[src/rtl/f2f_share_ctrl_pkg.sv]
// Shared constants and types for the fixed-to-float sharing controller.
package f2f_pkg;
  localparam int FIXED_W = 16;
  localparam int FLOAT_W = 32;

  localparam logic [FLOAT_W-1:0] FLOAT_ZERO    = 32'h0000_0000;
  localparam logic [FLOAT_W-1:0] FLOAT_NEG_MIN = 32'hC700_0000;
  localparam logic [FIXED_W-1:0] FIXED_NEG_MIN = 16'h8000;

  typedef struct packed {
    logic [FIXED_W-1:0] sample;
    logic [3:0]         ch;
  } s1_entry_t;
endpackage

[src/rtl/f2f_share_ctrl_if.sv]
// Channel-side and float-side handshake bundle for f2f_share_ctrl.
interface f2f_share_ctrl_if #(
  parameter int N_CH = 4
) ();
  localparam int CH_W = $clog2(N_CH);

  logic [N_CH-1:0]    i_valid;
  logic [16*N_CH-1:0] i_fixed;
  logic [N_CH-1:0]    o_ready;
  logic               o_valid;
  logic [31:0]        o_float;
  logic [CH_W-1:0]    o_ch;
  logic               i_ready;
  logic [15:0]        o_count;

  modport slave (
    input  i_valid, i_fixed, i_ready,
    output o_ready, o_valid, o_float, o_ch, o_count
  );

  modport master (
    output i_valid, i_fixed, i_ready,
    input  o_ready, o_valid, o_float, o_ch, o_count
  );
endinterface

[src/rtl/f2f_share_ctrl_fixed_to_float.sv]
// Combinational signed 16-bit integer to IEEE-754 single converter.
// Zero and -32768 are not handled here; the caller overrides those codes.
module f2f_share_ctrl_fixed_to_float
  import f2f_pkg::*;
(
  input  logic [FIXED_W-1:0] fixed_i,
  output logic [FLOAT_W-1:0] float_o
);
  logic        neg;
  logic [14:0] mag;
  logic [3:0]  msb;
  logic [13:0] frac;
  logic [7:0]  expo;

  always_comb begin
    neg  = fixed_i[15];
    mag  = neg ? (~fixed_i[14:0] + 15'd1) : fixed_i[14:0];
    msb  = 4'd0;
    for (int i = 0; i < 15; i++) begin
      if (mag[i]) msb = 4'(i);
    end
    // normalise so the leading one lands on bit 14, then drop it
    frac    = 14'(mag << (4'd14 - msb));
    expo    = 8'd127 + {4'd0, msb};
    float_o = {neg, expo, frac, 9'd0};
  end
endmodule

[src/rtl/f2f_share_ctrl_rr_arbiter.sv]
// Round-robin arbiter: first request strictly after 'last', wrapping.
module rr_arbiter #(
  parameter int N     = 4,
  parameter int IDX_W = $clog2(N)
) (
  input  logic [N-1:0]     req_i,
  input  logic [IDX_W-1:0] last_i,
  input  logic             enable_i,
  output logic [N-1:0]     grant_o,
  output logic [IDX_W-1:0] idx_o,
  output logic             found_o
);
  always_comb begin
    found_o = 1'b0;
    idx_o   = '0;
    for (int i = 1; i <= N; i++) begin
      if (!found_o && req_i[(int'(last_i) + i) % N]) begin
        found_o = 1'b1;
        idx_o   = IDX_W'((int'(last_i) + i) % N);
      end
    end
    grant_o = (found_o && enable_i) ? ({{(N-1){1'b0}}, 1'b1} << idx_o) : '0;
  end
endmodule

[src/rtl/f2f_share_ctrl.sv]
// Shares one fixed_to_float converter across N_CH channels through a
// two-stage pipeline with round-robin grant and boundary-code correction.
module f2f_share_ctrl
  import f2f_pkg::*;
#(
  parameter  int N_CH = 4,
  localparam int CH_W = $clog2(N_CH)
) (
  input  logic            i_clk,
  input  logic            i_rst,
  f2f_share_ctrl_if.slave bus
);
  s1_entry_t          s1_q, s1_d;
  logic               s1_valid_q, s1_valid_d;
  logic [CH_W-1:0]    last_q, last_d;
  logic [FLOAT_W-1:0] o_float_q, o_float_d;
  logic [CH_W-1:0]    o_ch_q, o_ch_d;
  logic               o_valid_q, o_valid_d;
  logic [15:0]        count_q, count_d;

  logic               adv1, adv2, arb_en, found, accept;
  logic [CH_W-1:0]    win_idx;
  logic [N_CH-1:0]    grant;
  logic [FIXED_W-1:0] win_sample;
  logic [FLOAT_W-1:0] conv_out, conv_fix;
  logic               unused_ch;

  assign adv2   = !o_valid_q || bus.i_ready;
  assign adv1   = !s1_valid_q || adv2;
  assign arb_en = adv1 && !i_rst;
  assign accept = found && arb_en;

  rr_arbiter #(.N(N_CH), .IDX_W(CH_W)) u_arb (
    .req_i    (bus.i_valid),
    .last_i   (last_q),
    .enable_i (arb_en),
    .grant_o  (grant),
    .idx_o    (win_idx),
    .found_o  (found)
  );

  assign win_sample = bus.i_fixed[int'(win_idx)*FIXED_W +: FIXED_W];

  f2f_share_ctrl_fixed_to_float u_conv (
    .fixed_i (s1_q.sample),
    .float_o (conv_out)
  );

  // the converter has no zero case and cannot express a 2^15 magnitude
  always_comb begin
    conv_fix = conv_out;
    if (s1_q.sample == '0)                conv_fix = FLOAT_ZERO;
    else if (s1_q.sample == FIXED_NEG_MIN) conv_fix = FLOAT_NEG_MIN;
  end

  assign unused_ch = ^s1_q.ch;

  always_comb begin
    s1_d       = s1_q;
    s1_valid_d = s1_valid_q;
    last_d     = last_q;
    o_float_d  = o_float_q;
    o_ch_d     = o_ch_q;
    o_valid_d  = o_valid_q;
    count_d    = count_q;
    if (adv1) begin
      s1_valid_d = accept;
      if (accept) begin
        s1_d.sample = win_sample;
        s1_d.ch     = 4'(win_idx);
        last_d      = win_idx;
      end
    end
    if (adv2) begin
      o_valid_d = s1_valid_q;
      if (s1_valid_q) begin
        o_float_d = conv_fix;
        o_ch_d    = s1_q.ch[CH_W-1:0];
      end
    end
    if (o_valid_q && bus.i_ready) count_d = count_q + 16'd1;
  end

  always_ff @(posedge i_clk) begin
    if (i_rst) begin
      s1_q       <= '0;
      s1_valid_q <= 1'b0;
      last_q     <= CH_W'(N_CH - 1);
      o_float_q  <= '0;
      o_ch_q     <= '0;
      o_valid_q  <= 1'b0;
      count_q    <= '0;
    end else begin
      s1_q       <= s1_d;
      s1_valid_q <= s1_valid_d;
      last_q     <= last_d;
      o_float_q  <= o_float_d;
      o_ch_q     <= o_ch_d;
      o_valid_q  <= o_valid_d;
      count_q    <= count_d;
    end
  end

  assign bus.o_ready = grant;
  assign bus.o_valid = o_valid_q;
  assign bus.o_float = o_float_q;
  assign bus.o_ch    = o_ch_q;
  assign bus.o_count = count_q;
endmodule

[src/flat_wrapper.sv]
// flat-port wrapper written by rule: the top's interface ports become plain ports
module f2f_share_ctrl_flat import f2f_pkg::*;
#(
  parameter  int N_CH = 4,
  localparam int CH_W = $clog2(N_CH)
)
  (i_clk, i_rst, bus_i_valid, bus_i_fixed, bus_i_ready, bus_o_ready, bus_o_valid, bus_o_float, bus_o_ch, bus_o_count);
  f2f_share_ctrl_if #(.N_CH(N_CH)) bus_i ();
  input  logic i_clk;
  input  logic i_rst;
  input wire logic [$bits(bus_i.i_valid)-1:0] bus_i_valid;
  input wire logic [$bits(bus_i.i_fixed)-1:0] bus_i_fixed;
  input wire logic [$bits(bus_i.i_ready)-1:0] bus_i_ready;
  output wire logic [$bits(bus_i.o_ready)-1:0] bus_o_ready;
  output wire logic [$bits(bus_i.o_valid)-1:0] bus_o_valid;
  output wire logic [$bits(bus_i.o_float)-1:0] bus_o_float;
  output wire logic [$bits(bus_i.o_ch)-1:0] bus_o_ch;
  output wire logic [$bits(bus_i.o_count)-1:0] bus_o_count;
  assign bus_i.i_valid = bus_i_valid;
  assign bus_i.i_fixed = bus_i_fixed;
  assign bus_i.i_ready = bus_i_ready;
  assign bus_o_ready = bus_i.o_ready;
  assign bus_o_valid = bus_i.o_valid;
  assign bus_o_float = bus_i.o_float;
  assign bus_o_ch = bus_i.o_ch;
  assign bus_o_count = bus_i.o_count;
  f2f_share_ctrl #(.N_CH(N_CH)) u_core (.i_clk(i_clk), .i_rst(i_rst), .bus(bus_i));
endmodule
[config.mk]
export PLATFORM = ihp-sg13g2
export DESIGN_NAME = f2f_share_ctrl_flat
export DESIGN_NICKNAME = d
export VERILOG_FILES = /design/src/rtl/f2f_share_ctrl_pkg.sv /design/src/rtl/f2f_share_ctrl_if.sv /design/src/rtl/f2f_share_ctrl_fixed_to_float.sv /design/src/rtl/f2f_share_ctrl_rr_arbiter.sv /design/src/rtl/f2f_share_ctrl.sv /design/src/flat_wrapper.sv
export SDC_FILE = /design/constraint.sdc
export NUM_CORES = 1
export LEC_CHECK = 0
export ABC_AREA = 1
export BUFFER_PORTS_ARGS = -buffer_cell sg13g2_buf_2
export CAP_MARGIN = 20
export CORE_MARGIN = 24
export CORE_UTILIZATION = 35
export DETAILED_ROUTE_END_ITERATION = 16
export SLEW_MARGIN = 40
export SYNTH_ARGS = -nofsm -noshare
export SYNTH_HDL_FRONTEND = slang
export SYNTH_HIERARCHICAL = 1
export SYNTH_SLANG_ARGS = --single-unit
export TNS_END_PERCENT = 30
[constraint.sdc]
create_clock -name i_clk -period 2.8 [get_ports i_clk]
set_clock_uncertainty 0.05 [all_clocks]
set_input_delay 0.7 -clock i_clk [delete_from_list [all_inputs] [get_ports i_clk]]
set_output_delay 0.7 -clock i_clk [all_outputs]
set_load 0.03 [all_outputs]
==> results of run 1 <==
-- timing repair --
action	in CTS	in global routing
gates resized for setup	0	5
setup buffers	0	11
hold buffers	0	0
hold endpoints to repair	0	0
setup endpoints to repair	0	14
-- area by class of cell --
cell class / instances / share of cell area (%)
multi-input cells: 547 / 40.4
flip-flops and latches: 72 / 29.8
repair buffers: 191 / 13.7
clock buffers: 17 / 6.32
tie cells: 81 / 4.96
inverters: 96 / 4.58
clock inverters: 8 / 0.367
-- synth_stat cells --
master	count
sg13g2_nand2_1	161
sg13g2_o21ai_1	112
sg13g2_inv_1	93
sg13g2_a21oi_1	78
sg13g2_dfrbpq_1	72
sg13g2_nor2_1	62
sg13g2_buf_1	44
sg13g2_nand3_1	34
sg13g2_nand2_2	21
sg13g2_nor3_1	21
sg13g2_nor2_2	12
sg13g2_xnor2_1	11
sg13g2_nand4_1	8
sg13g2_nor2b_1	6
sg13g2_nand2b_1	5
sg13g2_nor3_2	4
sg13g2_buf_2	3
sg13g2_nor4_1	3
sg13g2_and3_1	2
sg13g2_buf_8	2
sg13g2_nand2b_2	2
sg13g2_nor2b_2	2
sg13g2_xor2_1	2
sg13g2_and2_1	1
sg13g2_buf_16	1
sg13g2_buf_4	1
sg13g2_inv_2	1
sg13g2_inv_4	1
sg13g2_inv_8	1
sg13g2_tiehi	1
sg13g2_tielo	1
-- where the power goes --
part / internal (mW) / total, mW / switching [mW]
combinational: 1.26 / 3.61 / 2.35
clock: 0.862 / 1.23 / 0.364
sequential: 1.67 / 1.79 / 0.122
-- kinds of logic after synthesis --
| kind of cell | synth area share, % |
|---|---|
| buffers and inverters | 10.7 |
| other | 0.156 |
| flip-flops | 37.9 |
| AND/OR/NAND/NOR | 30.6 |
| XOR/XNOR | 2.03 |
| AO/OA/AOI/OAI | 18.5 |
-- sequential cells by signal, summed over array words and instances, names as in the netlist --
register and cells:
u_core/bus.o_ch 2, u_core/bus.o_count 16, u_core/bus.o_float 32, u_core/bus.o_valid 1, u_core/last_q 2, u_core/s1_q 18
u_core/s1_valid_q 1
-- through the flow --
stage	setup TNS [ns]	utilization (%)	area [um^2]	total power, mW	hold WS (ns)
3_5_place_dp	0	42.4	11000	5.31	0.236
2_1_floorplan	0	-	9870	4.59	0.226
5_1_grt	-0.0964	45.9	11900	7.21	0.271
6_report	0	45.9	11900	6.63	0.239
3_3_place_gp	0	42.4	11000	5.29	0.230
4_1_cts	0	45.5	11800	6.57	0.244
-- worst max path at each step --
| stage | startpoint | end | slack [ns] | depth (start not counted) |
|---|---|---|---|---|
| final | u_core/s1_q[4] | u_core/bus.o_float[11] | 0.22 | 19 |
| after global routing | u_core/s1_q[4] | u_core/bus.o_float[22] | -0.04 | 19 |
| after CTS | u_core/s1_q[4] | u_core/bus.o_float[22] | 0.13 | 18 |
| after detailed placement | u_core/s1_q[4] | u_core/bus.o_float[22] | 0.14 | 18 |
| after global placement | u_core/s1_q[4] | u_core/bus.o_float[22] | 0.12 | 18 |
| after floorplan | u_core/s1_q[4] | u_core/bus.o_float[19] | 0.60 | 18 |
-- routing by layer --
metal	track usage (%)	share of wire (%)	vias to the layer above
Metal5	0	0	-
Metal1	-	-	2927
Metal3	8.92	37	71
Metal2	17.5	61	2305
Metal4	0	2.0	0
-- worst reg2reg max path, stage by stage (launching register included) --
cell	delay [ns]
sg13g2_dfrbpq_1	0.23
sg13g2_nor2_2	0.10
sg13g2_nand4_1	0.18
sg13g2_nor3_2	0.14
sg13g2_nand3_1	0.18
sg13g2_nor2_1	0.09
sg13g2_nand3_1	0.08
sg13g2_nand2_1	0.07
sg13g2_xnor2_1	0.21
sg13g2_buf_1	0.12
sg13g2_nand4_1	0.16
sg13g2_buf_1	0.12
sg13g2_nor2_2	0.06
sg13g2_nor2_1	0.05
sg13g2_nor2_2	0.10
sg13g2_buf_1	0.17
sg13g2_nand2_1	0.14
sg13g2_nor2_1	0.08
sg13g2_nand2_1	0.07
sg13g2_a21oi_1	0.07
==> results.json, run 1 <==
{
  "layout.cells.most_common": "sg13g2_nand2_1",
  "rr_worst_depth": 19,
  "cp_num_buf_inv": 3,
  "grt_pass1_vias": 5218,
  "critPathLaunchType": "flip-flop",
  "route.vias.total": 5303,
  "critPathMaxFanout": 7,
  "num-fill-cells": 1652,
  "failed_checks": "fanout limit",
  "yosys.cell_types.count": 31,
  "die-height_um": 211,
  "viasPerCell": 5.24,
  "max_clock_freq_mhz": 388,
  "final_standard_cell_count_with_taps_included_and_fillers_excluded": 1012,
  "fin_crit_ns": 2.58,
  "timing.final.max_slew_violations": 0,
  "metal4RoutedLength_um": 426,
  "post_synth_instance_area_mm2": 0.00930,
  "final_cell_mix": "157 x sg13g2_nand2_1, 125 x sg13g2_buf_2, 112 x sg13g2_o21ai_1",
  "yosysSeqAreaShare_pct": 37.9,
  "max_slew.worst_pin.slew_ns": 0.308,
  "grt_antenna_before_repair": 0,
  "htree_levels": 4,
  "metal2Wirelength_mm": 12.8,
  "chipWidth_um": 211,
  "tap-cell-count": 0,
  "cts_tree": "built",
  "ant_nets": 0,
  "timing.rr.start": "u_core/s1_q[4]",
  "cap_violations": 0,
  "clock_latency_of_the_later_clocked_register_in_the_worst_skew_pair_ns": 0.30,
  "layout_worst_path_cycle_share_pct": 92.0,
  "final.setup.worst_slack_ns": 0.224,
  "syn_area_per_cell_um2": 12.1,
  "design.die.area_mm2": 0.0445,
  "worst_hold_startpoint": "u_core/bus.o_ch[1]",
  "metal3_wirelength_mm": 7.89,
  "cts_made_buffers": 17,
  "timing.hold.worst_path_depth": 2,
  "clock_tree.buffer_depth": 2,
  "worst_hold_path.endpoint": "u_core/bus.o_ch[1]",
  "antenna-diode-count": 0,
  "grt_pass1_wl_mm": 33.0,
  "final_setup_violations": 0,
  "reg2reg_slack_ns": 0.22,
  "detail_route.iter0.violations": 247,
  "drc_errors": 0,
  "end_kind": "flip-flop",
  "global_route.usage.total_pct": 6.36,
  "worst-endpoint-required_ns": 2.92,
  "crit_path_max_incr_delay_ns": 0.23,
  "cell_chosen_for_the_clock_root": "sg13g2_buf_8",
  "syn2layout_area_growth_pct": 27.5,
  "hold_violations": 0,
  "power.density_cell_area_mw_per_mm2": 559,
  "setup_slack_after_placement_ns": 0.140,
  "grt.overflow.total": 0,
  "yosys.area.top_type_share_pct": 37.9,
  "final_layout_size_suffix_gt1_share_pct": 19.0,
  "yosys-top-cells-area": "sg13g2_dfrbpq_1 38%, sg13g2_nand2_1 13%, sg13g2_o21ai_1 11%, sg13g2_a21oi_1 7.6%, sg13g2_inv_1 5.4%",
  "ioPinCount": 126,
  "regToRegEndpoint": "u_core/bus.o_float[11]",
  "worst_hold_class": "reg2reg",
  "design.core.area_mm2": 0.0258,
  "seqCellArea_mm2": 0.00353,
  "firstDrtPassIters": 4,
  "routabilityCongestion": 0.513,
  "critical_path.cell_chain": "nor2_2, nand4_1, nor3_2, nand3_1, nor2_1, nand3_1, nand2_1, xnor2_1, buf_1, nand4_1, buf_1, nor2_2, nor2_1, nor2_2, buf_1, nand2_1, nor2_1, nand2_1, a21oi_1",
  "placement_rows": 42,
  "initial_utilization_pct": 36.0,
  "arrival_ns": 2.70,
  "synth_top_cell_by_area": "sg13g2_dfrbpq_1",
  "hpwl_mm": 17.3,
  "status": "finished with violations",
  "syn_inst": 768,
  "worst_setup_hold_path_clk_slew_ns": 0.03,
  "route.final.wire_length_mm": 21.1,
  "relSlewSlack_pct": 87.7,
  "portBuffers": 125,
  "routed_wire_length_per_instance_um": 20.8,
  "yosys_warnings": 6,
  "placed_cells_incl_taps": 976,
  "grt_start_max_net_pins": 17,
  "p_leak_nw": 922,
  "ys_seq_elements": 72,
  "nets": 1077,
  "power.ir.vdd_worst_mv": 20.8,
  "clock_sinks": 72,
  "slowest_stage": "sg13g2_dfrbpq_1",
  "crit_type": "reg2reg",
  "multiInputGateArea_mm2": 0.00478,
  "cp_top_family": "simple AND/OR/NAND/NOR gates",
  "max_fanout_violation_count": 1
}
Note: power is estimated with default switching activity, not from simulation.
==> run 2: changes to the inputs <==
- RECOVER_POWER: unset -> 100
==> results.json, run 2 (synthesis gave the netlist of run 1 again) <==
{
  "routed_wire_length_per_instance_um": 20.8,
  "antenna-diode-count": 0,
  "utilization_pct": 45.2,
  "route.final.wire_length_mm": 21.0,
  "portBuffers": 125,
  "htree_levels": 4,
  "placed_cells_incl_taps": 976,
  "hold_violations": 0,
  "viasPerCell": 5.24,
  "failed_checks": "fanout limit",
  "grt_start_max_net_pins": 17,
  "route.vias.total": 5303,
  "metal2Wirelength_mm": 12.6,
  "final_cell_mix": "164 x sg13g2_nand2_1, 119 x sg13g2_buf_1, 112 x sg13g2_o21ai_1",
  "cts_made_buffers": 17,
  "power.density_cell_area_mw_per_mm2": 562,
  "global_route.usage.total_pct": 6.36,
  "design.die.area_mm2": 0.0445,
  "clock_tree.buffer_depth": 2,
  "final_layout_size_suffix_gt1_share_pct": 12.2,
  "crit_type": "reg2out",
  "cap_violations": 0,
  "setup_slack_after_placement_ns": 0.140,
  "final.setup.worst_slack_ns": 0.228,
  "hpwl_mm": 17.3,
  "largest_register_ffs": 32,
  "chipWidth_um": 211,
  "grt_pass1_wl_mm": 33.0,
  "max_slew.worst_pin.slew_ns": 0.309,
  "detail_route.iter0.violations": 259,
  "power.ir.vdd_worst_mv": 19.3,
  "metal3_wirelength_mm": 7.88,
  "design_power_total_mw": 6.56,
  "timing.final.max_slew_violations": 0,
  "relSlewSlack_pct": 87.7,
  "grt_antenna_before_repair": 0,
  "arrival_ns": 1.82,
  "clock_latency_of_the_later_clocked_register_in_the_worst_skew_pair_ns": 0.30,
  "nets": 1077,
  "final_standard_cell_count_with_taps_included_and_fillers_excluded": 1012,
  "worst_hold_class": "reg2reg",
  "grt_pass1_vias": 5218,
  "metal4RoutedLength_um": 559,
  "grt.overflow.total": 0,
  "placement_rows": 42,
  "layout_worst_path_cycle_share_pct": 91.8,
  "max_clock_freq_mhz": 389,
  "firstDrtPassIters": 4,
  "final_setup_violations": 0,
  "p_leak_nw": 924,
  "critPathLaunchType": "flip-flop",
  "tap-cell-count": 0,
  "ioPinCount": 126,
  "end_kind": "output pin",
  "cell_chosen_for_the_clock_root": "sg13g2_buf_8",
  "drc_errors": 0,
  "ant_nets": 0,
  "layout.cells.most_common": "sg13g2_nand2_1",
  "die-height_um": 211,
  "fin_crit_ns": 2.57,
  "finalHoldWorstSlack_ns": 0.240,
  "routabilityCongestion": 0.513,
  "syn2layout_area_growth_pct": 25.6,
  "status": "finished with violations",
  "worst-endpoint-required_ns": 2.05,
  "critPathMaxFanout": 8,
  "worst_setup_hold_path_clk_slew_ns": 0.03,
  "max_fanout_violation_count": 1,
  "design.core.area_mm2": 0.0258,
  "cts_tree": "built",
  "num-fill-cells": 1683,
  "clock_sinks": 72,
  "number_of_buffers_inserted_for_hold_repair_after_clock_tree_synthesis": 0,
  "initial_utilization_pct": 36.0
}
## run 2: per-stage QoR
stage / TNS, ns / area (um^2)
CTS: 0 / 11800
finish: 0 / 11700
detailed placement: 0 / 11000
floorplan: 0 / 9870
global route: -0.100 / 11700
global placement: 0 / 11000
## run 2: power by group
group          total (mW)  internal [mW]  switching, mW
clock                1.23          0.862          0.362
sequential           1.79           1.67          0.120
combinational        3.55           1.22           2.33
## run 2: final timing paths
kind / start / to / slack (ns) / depth (start not counted)
worst min-delay path: u_core/bus.o_ch[0] / u_core/bus.o_ch[0] / 0.24 / 2
worst max-delay path: u_core/last_q[0] / bus_o_ready[1] / 0.23 / 12
worst min register to register: u_core/bus.o_ch[0] / u_core/bus.o_ch[0] / 0.24 / 2
worst max register to register: u_core/s1_q[4] / u_core/bus.o_float[11] / 0.23 / 19
## run 2: repair_timing
| action | CTS | global route |
|---|---|---|
| setup buffers | 0 | 11 |
| gates resized for setup | 0 | 5 |
| endpoints found under the setup margin | 0 | 14 |
## run 2: routing by layer
metal / vias up / part of all wire (%) / track usage, %
Metal5: - / 0 / 0
Metal4: 0 / 2.7 / 0
Metal3: 91 / 37 / 8.92
Metal2: 2286 / 60 / 17.5
Metal1: 2926 / - / -
## run 2: critical path, cell delays in order, from the launching register on
cell and delay [ns]:
sg13g2_dfrbpq_1 0.22, sg13g2_buf_1 0.19, sg13g2_inv_1 0.17, sg13g2_nand2_1 0.06
sg13g2_nand2_1 0.11, sg13g2_nor2_1 0.13, sg13g2_nand2_2 0.08, sg13g2_nand2_1 0.04
sg13g2_nand3_1 0.09, sg13g2_nand2_1 0.17, sg13g2_nand2_2 0.08, sg13g2_nor2_1 0.07
sg13g2_buf_2 0.13
## run 2: area by class of cell
type	count	area [um^2]	area share, %
Tie cell	81	588	5.03
Clock inverter	8	43.5	0.373
Inverter	96	530	4.53
Sequential cell	72	3530	30.2
Timing Repair Buffer	191	1520	13.0
Multi-Input combinational cell	547	4720	40.4
Clock buffer	17	749	6.41
==> run 3: changes to the inputs <==
- CORE_MARGIN: 24 -> 18
==> results.json, run 3 (synthesis gave the netlist of run 1 again) <==
{
  "worst-endpoint-required_ns": 2.93,
  "hold_violations": 0,
  "placement_rows": 42,
  "final_standard_cell_count_with_taps_included_and_fillers_excluded": 1021,
  "grt.metal3_usage_pct": 9.64,
  "routabilityCongestion": 0.514,
  "cp_num_buf_inv": 3,
  "cp_top_family": "simple AND/OR/NAND/NOR gates",
  "largest_register_ffs": 32,
  "routed_wire_length_per_instance_um": 20.0,
  "max_clock_freq_mhz": 386,
  "reg2reg_slack_ns": 0.21,
  "relSlewSlack_pct": 87.3,
  "clock_latency_of_the_later_clocked_register_in_the_worst_skew_pair_ns": 0.30,
  "design_power_total_mw": 6.66,
  "global_route.usage.total_pct": 6.99,
  "grt_antenna_before_repair": 0,
  "route.vias.total": 5344,
  "worst_hold_class": "reg2reg",
  "grt_start_max_net_pins": 17,
  "number_of_buffers_inserted_for_hold_repair_after_clock_tree_synthesis": 0,
  "grt.overflow.total": 0,
  "clock_sinks": 72,
  "worst_hold_startpoint": "u_core/bus.o_ch[1]",
  "final_layout_size_suffix_gt1_share_pct": 12.4,
  "drc_errors": 0,
  "utilization_pct": 45.5,
  "clock_tree.buffer_depth": 2,
  "syn2layout_area_growth_pct": 26.4,
  "status": "finished with violations",
  "firstDrtPassIters": 4,
  "layout_worst_path_cycle_share_pct": 92.5,
  "fin_crit_ns": 2.59,
  "max_fanout_violation_count": 1,
  "critPathLaunchType": "flip-flop",
  "chipWidth_um": 199,
  "timing.hold.worst_path_depth": 2,
  "design.core.area_mm2": 0.0258,
  "cts_made_buffers": 17,
  "critical_path.cell_chain": "nor2_2, nand4_1, nor3_2, nand3_1, nor3_1, nand3_1, nand2_2, xor2_1, nand4_1, buf_1, nor2_2, nor2_1, nor2_2, inv_4, buf_1, nand2_1, and3_1, nand2_1, a21oi_1",
  "final_cell_mix": "161 x sg13g2_nand2_1, 126 x sg13g2_buf_1, 112 x sg13g2_o21ai_1",
  "portBuffers": 125,
  "htree_levels": 4,
  "cts_tree": "built",
  "ioPinCount": 126,
  "hpwl_mm": 16.5,
  "p_leak_nw": 914,
  "worst_hold_path.endpoint": "u_core/bus.o_ch[1]",
  "ant_nets": 0,
  "slowest_stage": "sg13g2_dfrbpq_1",
  "route.final.wire_length_mm": 20.4,
  "antenna-diode-count": 0,
  "viasPerCell": 5.23,
  "final_setup_violations": 0,
  "initial_utilization_pct": 36.0,
  "timing.critical_path.from": "u_core/s1_q[4]",
  "num-fill-cells": 1720,
  "rr_worst_depth": 19,
  "crit_path_frequent_cell": "sg13g2_nor2_2",
  "design.die.area_mm2": 0.0396,
  "grt_use_metal2_pct": 19.4,
  "placed_cells_incl_taps": 983,
  "failed_checks": "fanout limit",
  "global_route.usage.metal4_pct": 0,
  "fin_tns_setup_ns": 0,
  "arrival_ns": 2.72,
  "layout.cells.most_common": "sg13g2_nand2_1",
  "worst_setup_hold_path_clk_slew_ns": 0.03,
  "max_slew.worst_pin.slew_ns": 0.318,
  "cap_violations": 0,
  "cell_chosen_for_the_clock_root": "sg13g2_buf_8",
  "nets": 1086,
  "timing.final.max_slew_violations": 0,
  "regToRegEndpoint": "u_core/bus.o_float[14]",
  "detail_route.iter0.violations": 244,
  "critPathMaxFanout": 8,
  "tap-cell-count": 0,
  "crit_type": "reg2reg",
  "cp_num_cells": 19,
  "power.ir.vdd_worst_mv": 9.96,
  "grt_pass1_wl_mm": 32.1,
  "die-height_um": 199,
  "crit_path_max_incr_delay_ns": 0.24,
  "timing.rr.start": "u_core/s1_q[4]",
  "finalHoldWorstSlack_ns": 0.242,
  "power.density_cell_area_mw_per_mm2": 566,
  "grt_pass1_vias": 5177,
  "global_route.peak_usage_layer": "Metal2",
  "end_kind": "flip-flop"
}
run 3: where the power goes:
part	internal [mW]	switching (mW)
combinational	1.27	2.36
clock	0.863	0.372
sequential	1.67	0.127
total	3.80	2.86
run 3: timing repair:
action	CTS	global route
resized for setup	0	8
setup endpoints to repair	0	14
setup buffers	0	13
hold endpoints to repair	0	0
run 3: worst max-delay path by stage:
stage	to	slack [ns]
finish	u_core/bus.o_float[14]	0.21
CTS	u_core/bus.o_float[18]	0.07
detailed placement	u_core/bus.o_float[18]	0.09
global placement	u_core/bus.o_float[14]	0.16
floorplan	u_core/bus.o_float[19]	0.60
global route	u_core/bus.o_float[14]	-0.02
run 3: layout make-up:
class                      instances  area [um^2]  area share, %
clock buffer                      17          749           6.37
clock inverter                     8         43.5          0.370
inverter                          96          530           4.51
multi-input combinational        547         4730           40.3
sequential                        72         3530           30.0
tie                               81          588           5.00
timing repair buffer             200         1590           13.5
run 3: per-layer routing:
metal	up-vias	part of all wire, %	routed length, um
Metal1	2931	-	-
Metal2	2319	61	12400
Metal3	92	37	7600
Metal4	2	1.7	350
Metal5	-	0	0
run 3: per-stage QoR:
step | setup slack (ns) | area (um^2)
2_1_floorplan | 0.595 | 9870
3_3_place_gp | 0.165 | 11000
3_5_place_dp | 0.0910 | 11000
4_1_cts | 0.0681 | 11800
5_1_grt | -0.0205 | 11800
6_report | 0.209 | 11800
run 3: worst min-delay path: stages, from the launching register on:
cell	delay (ns)
sg13g2_dfrbpq_1	0.17
sg13g2_inv_1	0.03
sg13g2_a21oi_1	0.06
